===== src/rtl/latched_encoder8x3_pkg.sv =====
// Shared constants, state encoding and helpers for the latched 8-to-3 request encoder.
package latched_encoder8x3_pkg;

  localparam int REQ_W = 8;
  localparam int IDX_W = 3;

  typedef enum logic {
    ST_IDLE = 1'b0,
    ST_HOLD = 1'b1
  } state_e;

  // One-hot mask selecting the request line named by idx; used to retire a grant.
  function automatic logic [REQ_W-1:0] onehot_of(input logic [IDX_W-1:0] idx);
    logic [REQ_W-1:0] one;
    one = {{(REQ_W-1){1'b0}}, 1'b1};
    return one << idx;
  endfunction

endpackage


===== src/rtl/latched_encoder8x3_priority_enc8x3.sv =====
// Combinational 8-to-3 priority encoder with an any-bit flag.
// HI_FIRST=1 picks the highest set bit, HI_FIRST=0 the lowest.
module priority_enc8x3
  import latched_encoder8x3_pkg::*;
#(
  parameter bit HI_FIRST = 1'b1
) (
  input  logic [REQ_W-1:0] i_vec,
  output logic [IDX_W-1:0] o_idx,
  output logic             o_any
);

  logic [IDX_W-1:0] w_idx;

  // Scan so that the preferred bit is visited last and therefore wins.
  always_comb begin
    w_idx = {IDX_W{1'b0}};
    if (HI_FIRST) begin
      for (int i = 0; i < REQ_W; i++) begin
        w_idx = i_vec[i] ? IDX_W'(i) : w_idx;
      end
    end else begin
      for (int i = REQ_W - 1; i >= 0; i--) begin
        w_idx = i_vec[i] ? IDX_W'(i) : w_idx;
      end
    end
  end

  assign o_idx = w_idx;
  assign o_any = |i_vec;

endmodule


===== src/rtl/latched_encoder8x3.sv =====
// Latched request encoder: sticky pending register, one grant held under a
// valid/ack handshake, granted bit retired on ack.
module latched_encoder8x3
  import latched_encoder8x3_pkg::*;
#(
  parameter bit HI_FIRST = 1'b1
) (
  input  logic             clk,
  input  logic             rst,
  input  logic [REQ_W-1:0] D,
  input  logic             E,
  input  logic             ack,
  output logic [IDX_W-1:0] A,
  output logic             V,
  output logic             P
);

  state_e           r_state;
  state_e           w_state_nxt;
  logic [REQ_W-1:0] r_pending;
  logic [REQ_W-1:0] w_pending_nxt;
  logic [REQ_W-1:0] w_clr;
  logic [IDX_W-1:0] r_a;
  logic [IDX_W-1:0] w_a_nxt;
  logic             r_v;
  logic             w_v_nxt;
  logic [IDX_W-1:0] w_enc_idx;
  logic             w_enc_any;

  priority_enc8x3 #(.HI_FIRST(HI_FIRST)) u_penc (
    .i_vec (r_pending),
    .o_idx (w_enc_idx),
    .o_any (w_enc_any)
  );

  // Clear mask and pending update; a new capture beats a same-cycle clear.
  always_comb begin
    w_clr = {REQ_W{1'b0}};
    if ((r_state == ST_HOLD) && ack) begin
      w_clr = onehot_of(r_a);
    end else begin
      w_clr = {REQ_W{1'b0}};
    end
    w_pending_nxt = (r_pending & ~w_clr) | (D & {REQ_W{E}});
  end

  // Next-state and registered-output logic of the grant handshake.
  always_comb begin
    w_state_nxt = r_state;
    w_a_nxt     = r_a;
    w_v_nxt     = r_v;
    case (r_state)
      ST_IDLE: begin
        if (w_enc_any) begin
          w_a_nxt     = w_enc_idx;
          w_v_nxt     = 1'b1;
          w_state_nxt = ST_HOLD;
        end else begin
          w_v_nxt     = 1'b0;
          w_state_nxt = ST_IDLE;
        end
      end
      ST_HOLD: begin
        if (ack) begin
          w_v_nxt     = 1'b0;
          w_state_nxt = ST_IDLE;
        end else begin
          w_v_nxt     = 1'b1;
          w_state_nxt = ST_HOLD;
        end
      end
      default: begin
        w_v_nxt     = 1'b0;
        w_state_nxt = ST_IDLE;
      end
    endcase
  end

  // State, pending and output registers; reset drops every request and grant.
  always_ff @(posedge clk or posedge rst) begin
    if (rst) begin
      r_state   <= ST_IDLE;
      r_pending <= {REQ_W{1'b0}};
      r_a       <= {IDX_W{1'b0}};
      r_v       <= 1'b0;
    end else begin
      r_state   <= w_state_nxt;
      r_pending <= w_pending_nxt;
      r_a       <= w_a_nxt;
      r_v       <= w_v_nxt;
    end
  end

  assign A = r_a;
  assign V = r_v;
  assign P = |r_pending;

endmodule


===== config.mk =====
export PLATFORM = ihp-sg13g2
export DESIGN_NAME = latched_encoder8x3
export DESIGN_NICKNAME = d
export VERILOG_FILES = /design/src/rtl/latched_encoder8x3_pkg.sv /design/src/rtl/latched_encoder8x3_priority_enc8x3.sv /design/src/rtl/latched_encoder8x3.sv
export SDC_FILE = /design/constraint.sdc
export NUM_CORES = 1
export LEC_CHECK = 0
export BUFFER_PORTS_ARGS = -buffer_cell sg13g2_buf_2
export CAP_MARGIN = 20
export CORE_AREA = 20 20 83 86
export DETAILED_ROUTE_END_ITERATION = 10
export DIE_AREA = 0 0 103 106
export SYNTH_ARGS = -nofsm -noshare
export SYNTH_HDL_FRONTEND = slang
export SYNTH_HIERARCHICAL = 1
export SYNTH_SLANG_ARGS = --single-unit

===== constraint.sdc =====
create_clock -name clk -period 1.8 [get_ports clk]
set_input_delay 0.09 -clock clk [delete_from_list [all_inputs] [get_ports clk]]
set_output_delay 0.09 -clock clk [all_outputs]
set_load 0.02 [all_outputs]

==> results of run 1 <==
registers in the layout, indices dropped and copies added, names as in the netlist:
name and flops:
A 3, r_pending 8, V 1
power by group:
group | internal, mW | total, mW | switching (mW)
Combinational | 0.0763 | 0.159 | 0.0831
Clock | 0.0334 | 0.0849 | 0.0514
Sequential | 0.414 | 0.463 | 0.0498
kinds of logic after synthesis:
family,after synthesis,share of synthesized area [%]
AO/OA/AOI/OAI,11,9.37
flip-flops,12,55.2
multiplexers,3,5.28
buffers and inverters,3,1.53
AND/OR/NAND/NOR,35,28.6
metal layers:
metal	vias to the layer above	share of wire [%]	global-route usage (%)
Metal1	269	-	-
Metal2	225	44	5.47
Metal3	12	54	5.46
Metal4	2	2.0	0
Metal5	-	0.15	0
placed cells by master (no fill, tap or decap), drive strengths merged:
cell type,netlist,final
nor4,3,3
dfrbpq,12,12
nand2b,5,5
buf,0,20
o21ai,9,9
nor3,1,1
or2,2,2
nor2,1,1
or3,1,1
nor2b,1,1
nand2,18,18
or4,1,1
mux2,3,3
nand3,1,1
inv,3,3
nand3b,1,1
a21oi,2,2
worst max-delay path, delay by kind of cell (launching register included):
family,cells,cell delay [ns]
simple gates,3,0.41
flops,1,0.24
mux,1,0.22
how the worst max path moves through the flow:
stage	start	to	slack, ns
floorplan	r_pending[6]$_DFF_PP0_	A[2]$_DFFE_PP0P_	0.92
global placement	r_pending[6]$_DFF_PP0_	A[2]$_DFFE_PP0P_	0.89
detailed placement	r_pending[6]$_DFF_PP0_	A[2]$_DFFE_PP0P_	0.85
CTS	r_pending[6]$_DFF_PP0_	A[2]$_DFFE_PP0P_	0.84
global route	r_pending[6]$_DFF_PP0_	A[1]$_DFFE_PP0P_	0.79
finish	r_pending[6]$_DFF_PP0_	A[2]$_DFFE_PP0P_	0.83
area by class of cell:
cell class | count | share of cell area [%]
repair buffers | 17 | 12.2
flip-flops and latches | 12 | 47.2
clock buffers | 3 | 2.19
inverters | 3 | 1.31
multi-input cells | 49 | 37.0
stage by stage:
step | power, mW | hold WS (ns) | std cells | utilization (%) | instance area [µm²]
detailed placement | 0.626 | 0.254 | 81 | 32.3 | 1220
global placement | 0.621 | 0.251 | 81 | 32.3 | 1220
CTS | 0.711 | 0.0681 | 84 | 33.0 | 1240
global route | 0.743 | 0.0594 | 84 | 33.0 | 1240
finish | 0.708 | 0.0733 | 84 | 33.0 | 1240
floorplan | 0.562 | 0.184 | 64 | - | 1070
==> flow_summary_export.csv, run 1 <==
group,metric,value,unit
global_routing,grt_pass1_vias,521,
die,core.rowCount,16,
critical_path,rrSetupSlack,0.83,ns
synthesis,synth-seq-area-share,55.2,%
sta,setup-tns-final,0,ns
status,status,"complete, no violations",
cells_and_area,seq_area,588,µm²
detailed_routing,first_pass_iters,4,
worst_hold_path,hold_path_depth,3,
power_and_ir_drop,p_leak,160,nW
critical_path,rr_startpoint,"r_pending[6]$_DFF_PP0_",
cells_and_area,area_delta_synth_final,16.9,%
place,preCtsSetupSlack,0.845,ns
power_and_ir_drop,power.density,569,nW/µm²
synthesis,netlist_top_cells_area,"dfrbpq_1 (55%), nand2_1 (12%), o21ai_1 (7.7%)",
clock_network,ctsResizeCount,0,
clock_network,ctsHoldBuffers,0,
clock_network,clk_pin_slew_worst_paths,0.07,ns
critical_path,crit_type,"reg2reg",
sta,worst_pin_slew,0.211,ns
global_routing,grt_pass1_wl,3.12,mm
global_routing,globalRouteTotalUtil,2.75,%
power_and_ir_drop,peakVddDrop,0.00504,V
cells_and_area,num-nets-final,98,
sta,fin_crit,0.967,ns
detailed_routing,wl_metal2,891,µm
detailed_routing,metal4_length,40,µm
place,gp_congestion,0.515,
sta,period_share,53.7,%
critical_path,reg2reg_depth,4,
detailed_routing,drc,0,
die,ios,17,
die,core_area,3770,µm²
synthesis,ys_types,18,
detailed_routing,ant_nets,0,
synthesis,ys_ff_latch,12,
clock_network,numCtsBuffers,3,
clock_network,numClockSinks,12,
detailed_routing,wl_per_cell,24.2,µm
critical_path,crit_slowest_cell,"dfrbpq_1",
synthesis,yosys.area.top_type,"dfrbpq_1",
synthesis,synth-main-ff-cell,"dfrbpq_1",
global_routing,grt_max_degree,9,
die,die-height,106,µm
worst_hold_path,hold_class,"in2reg",
detailed_routing,viasPerCell,6.05,
clock_network,clk_latency,0.17,ns
critical_path,critical_path_required,1.86,ns
synthesis,synthesis.nets,76,
clock_network,cts_setup_buffers,0,
flow_run,maxCapViolCount,0,
cells_and_area,n_antenna_cell,0,
cells_and_area,fill_cells,267,
clock_network,cts_max_level,1,
critical_path,rr_endpoint,"A[2]$_DFFE_PP0P_",
global_routing,overflow,0,
sta,drv_fanout,0,
clock_network,cts_tree,"done",
sta,fmax,1030,MHz
critical_path,path_cells,"or4_1 -> nand2b_1 -> nor2b_1 -> mux2_2",
die,start_util,28.2,%
synthesis,synthCells,64,
detailed_routing,vias,508,
synthesis,syn_area,1070,µm²
clock_network,cts-root-buf,"buf_2",
worst_hold_path,worstHoldEndpoint,"r_pending[5]$_DFF_PP0_",
sta,rsz0062_at_grt,"false",
sta,setup_violations,0,
detailed_routing,routed_wirelength,2.03,mm
sta,relSlewSlack,91.6,%
clock_network,clk_path_buf_depth,2,
critical_path,cp-end-kind,"flop",
critical_path,crit_arrival,1.03,ns
cells_and_area,multi_input_area,461,µm²
critical_path,critPathMaxFanout,6,
place,portBuffers,16,
sta,finalHoldViolations,0,
global_routing,antenna_found_initial,0,
die,die_w,103,µm
critical_path,startpoint_type,"flop",
critical_path,max_stage_delay,0.24,ns
synthesis,synth_top_area_share,55.2,%
die,taps,0,
sta,finClkSkew,0.00730,ns
worst_hold_path,min_from,"D[5]",
sta,slew_violations,0,
cells_and_area,drive_gt1_share,26.2,%
synthesis,synth_common_cells,"nand2_1 (18), dfrbpq_1 (12), o21ai_1 (9)",
synthesis,ys_warn_count,4,
synthesis,avgSynthCellArea,16.6,µm²
sta,finalWorstSetupSlack,0.833,ns
detailed_routing,drt_iter0_markers,25,
detailed_routing,route.metal3.wl,1.10,mm
die,dieArea,10900,µm²
synthesis,synth.most_common_cell,"nand2_1",
(Power assumes the default switching activity.)
==> run 2, diff against run 1 <==
--- a/config.mk
+++ b/config.mk
@@ -5,6 +5,7 @@
 export SDC_FILE = /design/constraint.sdc
 export NUM_CORES = 1
 export LEC_CHECK = 0
+export ABC_AREA = 1
 export BUFFER_PORTS_ARGS = -buffer_cell sg13g2_buf_2
 export CAP_MARGIN = 20
 export CORE_AREA = 20 20 83 86
==> constraint.sdc (replaced) <==
create_clock -name clk -period 1 [get_ports clk]
set_input_delay 0.05 -clock clk [delete_from_list [all_inputs] [get_ports clk]]
set_output_delay 0.05 -clock clk [all_outputs]
set_load 0.02 [all_outputs]
==> run 2 against run 1 <==
Combinational power rose by 130%. Synthesized cell count is 36% higher. Routed wire length rose by 3.6%. Critical path depth up 1. Die area is the same. Critical path type unchanged. Clock-buffer cell count unchanged. Largest cell class unchanged. Critical endpoint unchanged.
==> flow_summary_export.csv, run 2 <==
group,metric,value,unit
power_and_ir_drop,p_leak,154,nW
clock_network,ctsResizeCount,0,
die,die-height,106,µm
critical_path,rrSetupSlack,0.18,ns
sta,rsz0062_at_grt,"false",
cells_and_area,drive_gt1_share,32.7,%
cells_and_area,fin_util,36.4,%
sta,fmax,1220,MHz
global_routing,grt_max_degree,9,
detailed_routing,ant_nets,0,
sta,finClkSkew,0.000232,ns
power_and_ir_drop,finalPower,1.40,mW
place,dp_hpwl,1.80,mm
clock_network,cts_tree,"done",
detailed_routing,routed_wirelength,2.11,mm
cells_and_area,area_delta_synth_final,15.2,%
global_routing,globalRouteTotalUtil,2.98,%
cells_and_area,largest_register_ffs,8,
die,die_w,103,µm
detailed_routing,viasPerCell,5.36,
clock_network,cts-root-buf,"buf_2",
detailed_routing,first_pass_iters,4,
synthesis,synthCells,87,
critical_path,cp_top_family,"simple AND/OR/NAND/NOR gates",
die,ios,17,
critical_path,path_buf_inv,0,
worst_hold_path,hold_path_depth,2,
critical_path,path_cells,"nor4_1 -> nand2b_1 -> nand2_2 -> nor2_1 -> a21oi_1",
global_routing,antenna_found_initial,0,
die,taps,0,
cells_and_area,final_cell_mix,"nand2_1 (37), buf_2 (20), dfrbpq_1 (12), inv_1 (10), nand2_2 (9)",
synthesis,yosys.area.top_type,"dfrbpq_1",
cells_and_area,fill_cells,262,
cells_and_area,final_common_cell,"nand2_1",
clock_network,clk_latency,0.16,ns
sta,slew_violations,0,
critical_path,max_stage_delay,0.23,ns
clock_network,numCtsBuffers,3,
synthesis,synth-main-ff-cell,"dfrbpq_1",
critical_path,critical_path_required,1.04,ns
clock_network,clk_path_buf_depth,2,
sta,period_share,81.8,%
global_routing,grt_pass1_vias,604,
worst_hold_path,worstHoldEndpoint,"V$_DFF_PP0_",
synthesis,syn_area,1190,µm²
synthesis,avgSynthCellArea,13.7,µm²
synthesis,ys_types,14,
synthesis,netlist_top_cells_area,"dfrbpq_1 (49%), nand2_1 (22%), nand2_2 (8.2%)",
synthesis,synth_top_area_share,49.2,%
power_and_ir_drop,peakVddDrop,0.0128,V
critical_path,cp-end-kind,"flop",
die,dieArea,10900,µm²
sta,fin_crit,0.818,ns
detailed_routing,vias,573,
worst_hold_path,min_from,"ack",
worst_hold_path,hold_class,"in2reg",
clock_network,clk_pin_slew_worst_paths,0.06,ns
place,portBuffers,16,
sta,setup-tns-final,0,ns
status,status,"complete, no violations",
cells_and_area,num-nets-final,121,
clock_network,numClockSinks,12,
critical_path,reg2reg_depth,5,
power_and_ir_drop,power.density,1020,nW/µm²
synthesis,synth.most_common_cell,"nand2_1",
cells_and_area,n_antenna_cell,0,
critical_path,crit_type,"reg2reg",
sta,setup_violations,0,
die,core.rowCount,16,
synthesis,ys_warn_count,4,
sta,relSlewSlack,92.9,%
sta,drv_fanout,0,
synthesis,synth-seq-area-share,49.2,%
detailed_routing,drt_iter0_markers,38,
global_routing,overflow,0,
synthesis,ys_ff_latch,12,
sta,worst_pin_slew,0.179,ns
critical_path,startpoint_type,"flop",
clock_network,ctsHoldBuffers,0,
critical_path,critPathMaxFanout,7,
die,start_util,31.6,%
detailed_routing,drc,0,
critical_path,crit_arrival,0.86,ns
synthesis,synthesis.nets,99,
die,core_area,3770,µm²
cells_and_area,regMostFlops,"r_pending",
synthesis,synth_common_cells,"nand2_1 (37), dfrbpq_1 (12), inv_1 (10)",
clock_network,cts_setup_buffers,0,
critical_path,crit_slowest_cell,"dfrbpq_1",
global_routing,grt_pass1_wl,3.50,mm
sta,finalHoldViolations,0,
detailed_routing,wl_per_cell,19.7,µm
place,gp_congestion,0.531,
flow_run,maxCapViolCount,0,
clock_network,cts_max_level,1,
critical_path,rr_endpoint,"A[2]$_DFFE_PP0P_",
critical_path,rr_startpoint,"r_pending[2]$_DFF_PP0_",
run 2: cell count changes after synthesis, sizes merged, moves of 3 or more:
cell and change:
nand2 +28, inv +9, nor2 +3, nor2b +3
mux2 -3, nand2b -4, o21ai -5
run 2: logic make-up after synthesis:
| family | count (synthesis) | synth area share (%) |
|---|---|---|
| buffers and inverters | 12 | 6.08 |
| AO/OA/AOI/OAI | 5 | 3.80 |
| AND/OR/NAND/NOR | 58 | 40.9 |
| flip-flops | 12 | 49.2 |
run 2: stage by stage:
step | std cells | setup slack (ns) | hold WS [ns] | area (µm²)
2_1_floorplan | 87 | 0.282 | 0.132 | 1190
3_3_place_gp | 104 | 0.247 | 0.212 | 1350
3_5_place_dp | 104 | 0.203 | 0.210 | 1350
4_1_cts | 107 | 0.179 | 0.0276 | 1380
5_1_grt | 107 | 0.104 | 0.0241 | 1380
6_report | 107 | 0.182 | 0.0345 | 1380
run 2: worst max path at each step:
| stage | cells after the start | end | from | slack, ns |
|---|---|---|---|---|
| 6_report | 5 | A[2]$_DFFE_PP0P_ | r_pending[2]$_DFF_PP0_ | 0.18 |
| 5_1_grt | 3 | P | r_pending[6]$_DFF_PP0_ | 0.10 |
| 4_1_cts | 5 | A[2]$_DFFE_PP0P_ | r_pending[2]$_DFF_PP0_ | 0.18 |
| 3_5_place_dp | 5 | A[2]$_DFFE_PP0P_ | r_pending[2]$_DFF_PP0_ | 0.20 |
| 3_3_place_gp | 5 | A[1]$_DFFE_PP0P_ | r_pending[2]$_DFF_PP0_ | 0.25 |
| 2_1_floorplan | 5 | A[1]$_DFFE_PP0P_ | r_pending[2]$_DFF_PP0_ | 0.28 |
run 2: final cells by class:
type	count	area (µm²)	area share, %
Sequential cell	12	588	42.7
Clock buffer	3	27.2	1.98
Multi-Input combinational cell	63	533	38.8
Timing Repair Buffer	17	154	11.2
Inverter	12	72.6	5.28
run 2: power breakdown:
group,switching [mW],internal (mW)
Combinational,0.219,0.149
Sequential,0.0953,0.784
Clock,0.0906,0.0600
run 2: routing by layer:
metal	share of wire [%]	routed length, µm	vias up	GRT usage [%]
Metal2	46	966	250	6.57
Metal5	0	0	-	0
Metal3	52	1090	10	5.46
Metal1	-	-	313	-
Metal4	2.3	49	0	0
==> run 3, diff against run 2 <==
==> constraint.sdc (replaced) <==
create_clock -name clk -period 0.8 [get_ports clk]
set_input_delay 0.04 -clock clk [delete_from_list [all_inputs] [get_ports clk]]
set_output_delay 0.04 -clock clk [all_outputs]
set_load 0.02 [all_outputs]
==> run 3 against run 2 <==
The flow now finishes with violations (setup timing). Sequential power increased by 23%. Sequential cell count unchanged. Register-to-register slack got worse by 0.18 ns. Hold slack got worse by 0.0027 ns. Sequential share of layout area decreased by 4.0 points. Non-clock buffer count increased by 10. Combinational power increased by 56%. Worst setup slack got worse by 0.20 ns. Critical path depth decreased by 1. Routed wire length increased by 8.2%. Clock skew increased by 0.00074 ns.
==> flow_summary_export.csv, run 3 (synthesis gave the netlist of run 2 again) <==
group,metric,value,unit
sta,finalHoldViolations,0,
sta,setup_violations,1,
critical_path,cp_top_family,"simple AND/OR/NAND/NOR gates",
sta,slew_violations,0,
cells_and_area,fin_util,40.6,%
critical_path,reg2reg_depth,7,
die,die_w,103,µm
place,gp_congestion,0.531,
detailed_routing,wl_per_cell,19.5,µm
critical_path,critPathMaxFanout,2,
cells_and_area,drive_gt1_share,40.2,%
cells_and_area,area_delta_synth_final,28.3,%
sta,fin_crit,0.822,ns
die,die-height,106,µm
critical_path,startpoint_type,"flop",
critical_path,path_cells,"buf_8 -> nor4_2 -> nand2_1 -> buf_2",
sta,worst_pin_slew,0.187,ns
critical_path,critical_path_required,0.76,ns
critical_path,crit_type,"reg2out",
sta,fmax,1220,MHz
sta,setup-tns-final,-0.0218,ns
cells_and_area,regMostFlops,"r_pending",
place,portBuffers,16,
worst_hold_path,hold_class,"in2reg",
detailed_routing,first_pass_iters,3,
clock_network,numCtsBuffers,3,
worst_hold_path,min_from,"D[6]",
sta,relSlewSlack,92.5,%
clock_network,cts_tree,"done",
cells_and_area,final_common_cell,"nand2_1",
sta,drv_fanout,0,
detailed_routing,viasPerCell,5.04,
critical_path,crit_arrival,0.78,ns
global_routing,grt_pass1_vias,625,
global_routing,overflow,0,
cells_and_area,n_antenna_cell,0,
global_routing,grt_max_degree,9,
clock_network,clk_path_buf_depth,2,
global_routing,antenna_found_initial,0,
cells_and_area,largest_register_ffs,8,
clock_network,cts-root-buf,"buf_2",
critical_path,max_stage_delay,0.21,ns
die,core_area,3770,µm²
cells_and_area,num-nets-final,131,
clock_network,cts_max_level,1,
critical_path,path_buf_inv,2,
clock_network,clk_latency,0.16,ns
sta,holdWs,0.0319,ns
sta,rsz0062_at_grt,"true",
global_routing,grt_pass1_wl,3.67,mm
power_and_ir_drop,p_leak,143,nW
critical_path,crit_slowest_cell,"dfrbpq_2",
detailed_routing,drc,0,
flow_run,maxCapViolCount,0,
detailed_routing,drt_iter0_markers,14,
die,core.rowCount,16,
die,start_util,31.6,%
die,dieArea,10900,µm²
status,status,"finished, violations left",
status,violations,"setup timing",
place,dp_hpwl,1.79,mm
critical_path,rrSetupSlack,0,ns
sta,period_share,103,%
sta,finalWorstSetupSlack,-0.0218,ns
detailed_routing,routed_wirelength,2.28,mm
die,taps,0,
power_and_ir_drop,peakVddDrop,0.0109,V
die,ios,17,
critical_path,rr_endpoint,"A[1]$_DFFE_PP0P_",
detailed_routing,ant_nets,0,
sta,finClkSkew,0.000968,ns
critical_path,rr_startpoint,"r_pending[5]$_DFF_PP0_",
worst_hold_path,hold_path_depth,3,
clock_network,numClockSinks,12,
cells_and_area,fill_cells,263,
power_and_ir_drop,power.density,1200,nW/µm²
detailed_routing,vias,590,
cells_and_area,final_cell_mix,"nand2_1 (35), buf_2 (21), nand2_2 (11), inv_1 (10), dfrbpq_1 (9)",
critical_path,cp-end-kind,"output port",
clock_network,ctsHoldBuffers,0,
global_routing,globalRouteTotalUtil,3.13,%
clock_network,clk_pin_slew_worst_paths,0.07,ns
worst_hold_path,worstHoldEndpoint,"r_pending[6]$_DFF_PP0_",
## run 3: area by class of cell
type	count	area, µm²	area share [%]
clock buffers	3	27.2	1.78
inverters	12	72.6	4.74
multi-input cells	63	577	37.7
flip-flops and latches	12	593	38.7
repair buffers	27	261	17.1
## run 3: routing by layer
| metal | part of all wire [%] | routed length (µm) | vias to the layer above | GRT usage [%] |
|---|---|---|---|---|
| Metal3 | 51 | 1170 | 2 | 5.73 |
| Metal2 | 49 | 1110 | 254 | 6.94 |
| Metal1 | - | - | 334 | - |
| Metal4 | 0.13 | 3 | 0 | 0 |
| Metal5 | 0 | 0 | - | 0 |
## run 3: worst max path at each step
stage | start | to | slack [ns] | cells after the start
2_1_floorplan | r_pending[2]$_DFF_PP0_ | A[1]$_DFFE_PP0P_ | 0.08 | 5
3_3_place_gp | r_pending[4]$_DFF_PP0_ | A[0]$_DFFE_PP0P_ | 0.06 | 6
3_5_place_dp | r_pending[4]$_DFF_PP0_ | A[0]$_DFFE_PP0P_ | 0.04 | 6
4_1_cts | r_pending[3]$_DFF_PP0_ | P | -0.02 | 4
5_1_grt | r_pending[3]$_DFF_PP0_ | P | -0.09 | 4
6_report | r_pending[3]$_DFF_PP0_ | P | -0.02 | 4
## run 3: stage by stage
step                      std cells  worst slack [ns]  cell area, µm²  total power, mW
after global placement          109            0.0623            1400             1.59
after CTS                       114           -0.0155            1500             1.83
final                           117           -0.0218            1530             1.84
after global routing            117           -0.0878            1530             1.96
after floorplan                  87            0.0816            1190             1.41
after detailed placement        109            0.0430            1400             1.60
## run 3: worst register-to-register path: cells and delay by family, from the launching register on
kind,cells,stage delay (ns)
and+or+nand+nor,5,0.38
DFF,1,0.19
buffers and inverters,1,0.07
AOI/OAI and AO/OA,1,0.04
## run 3: power by group
part           switching, mW  internal, mW
logic                  0.333         0.241
registers             0.0940         0.983
clock network          0.118        0.0752
total                  0.545          1.30
## run 3: timing repair
action / 4_1_cts / 5_1_grt
setup buffers: 3 / 3
gates resized for setup: 8 / 4
endpoints found under the setup margin: 1 / 5
pin swaps: 3 / 3
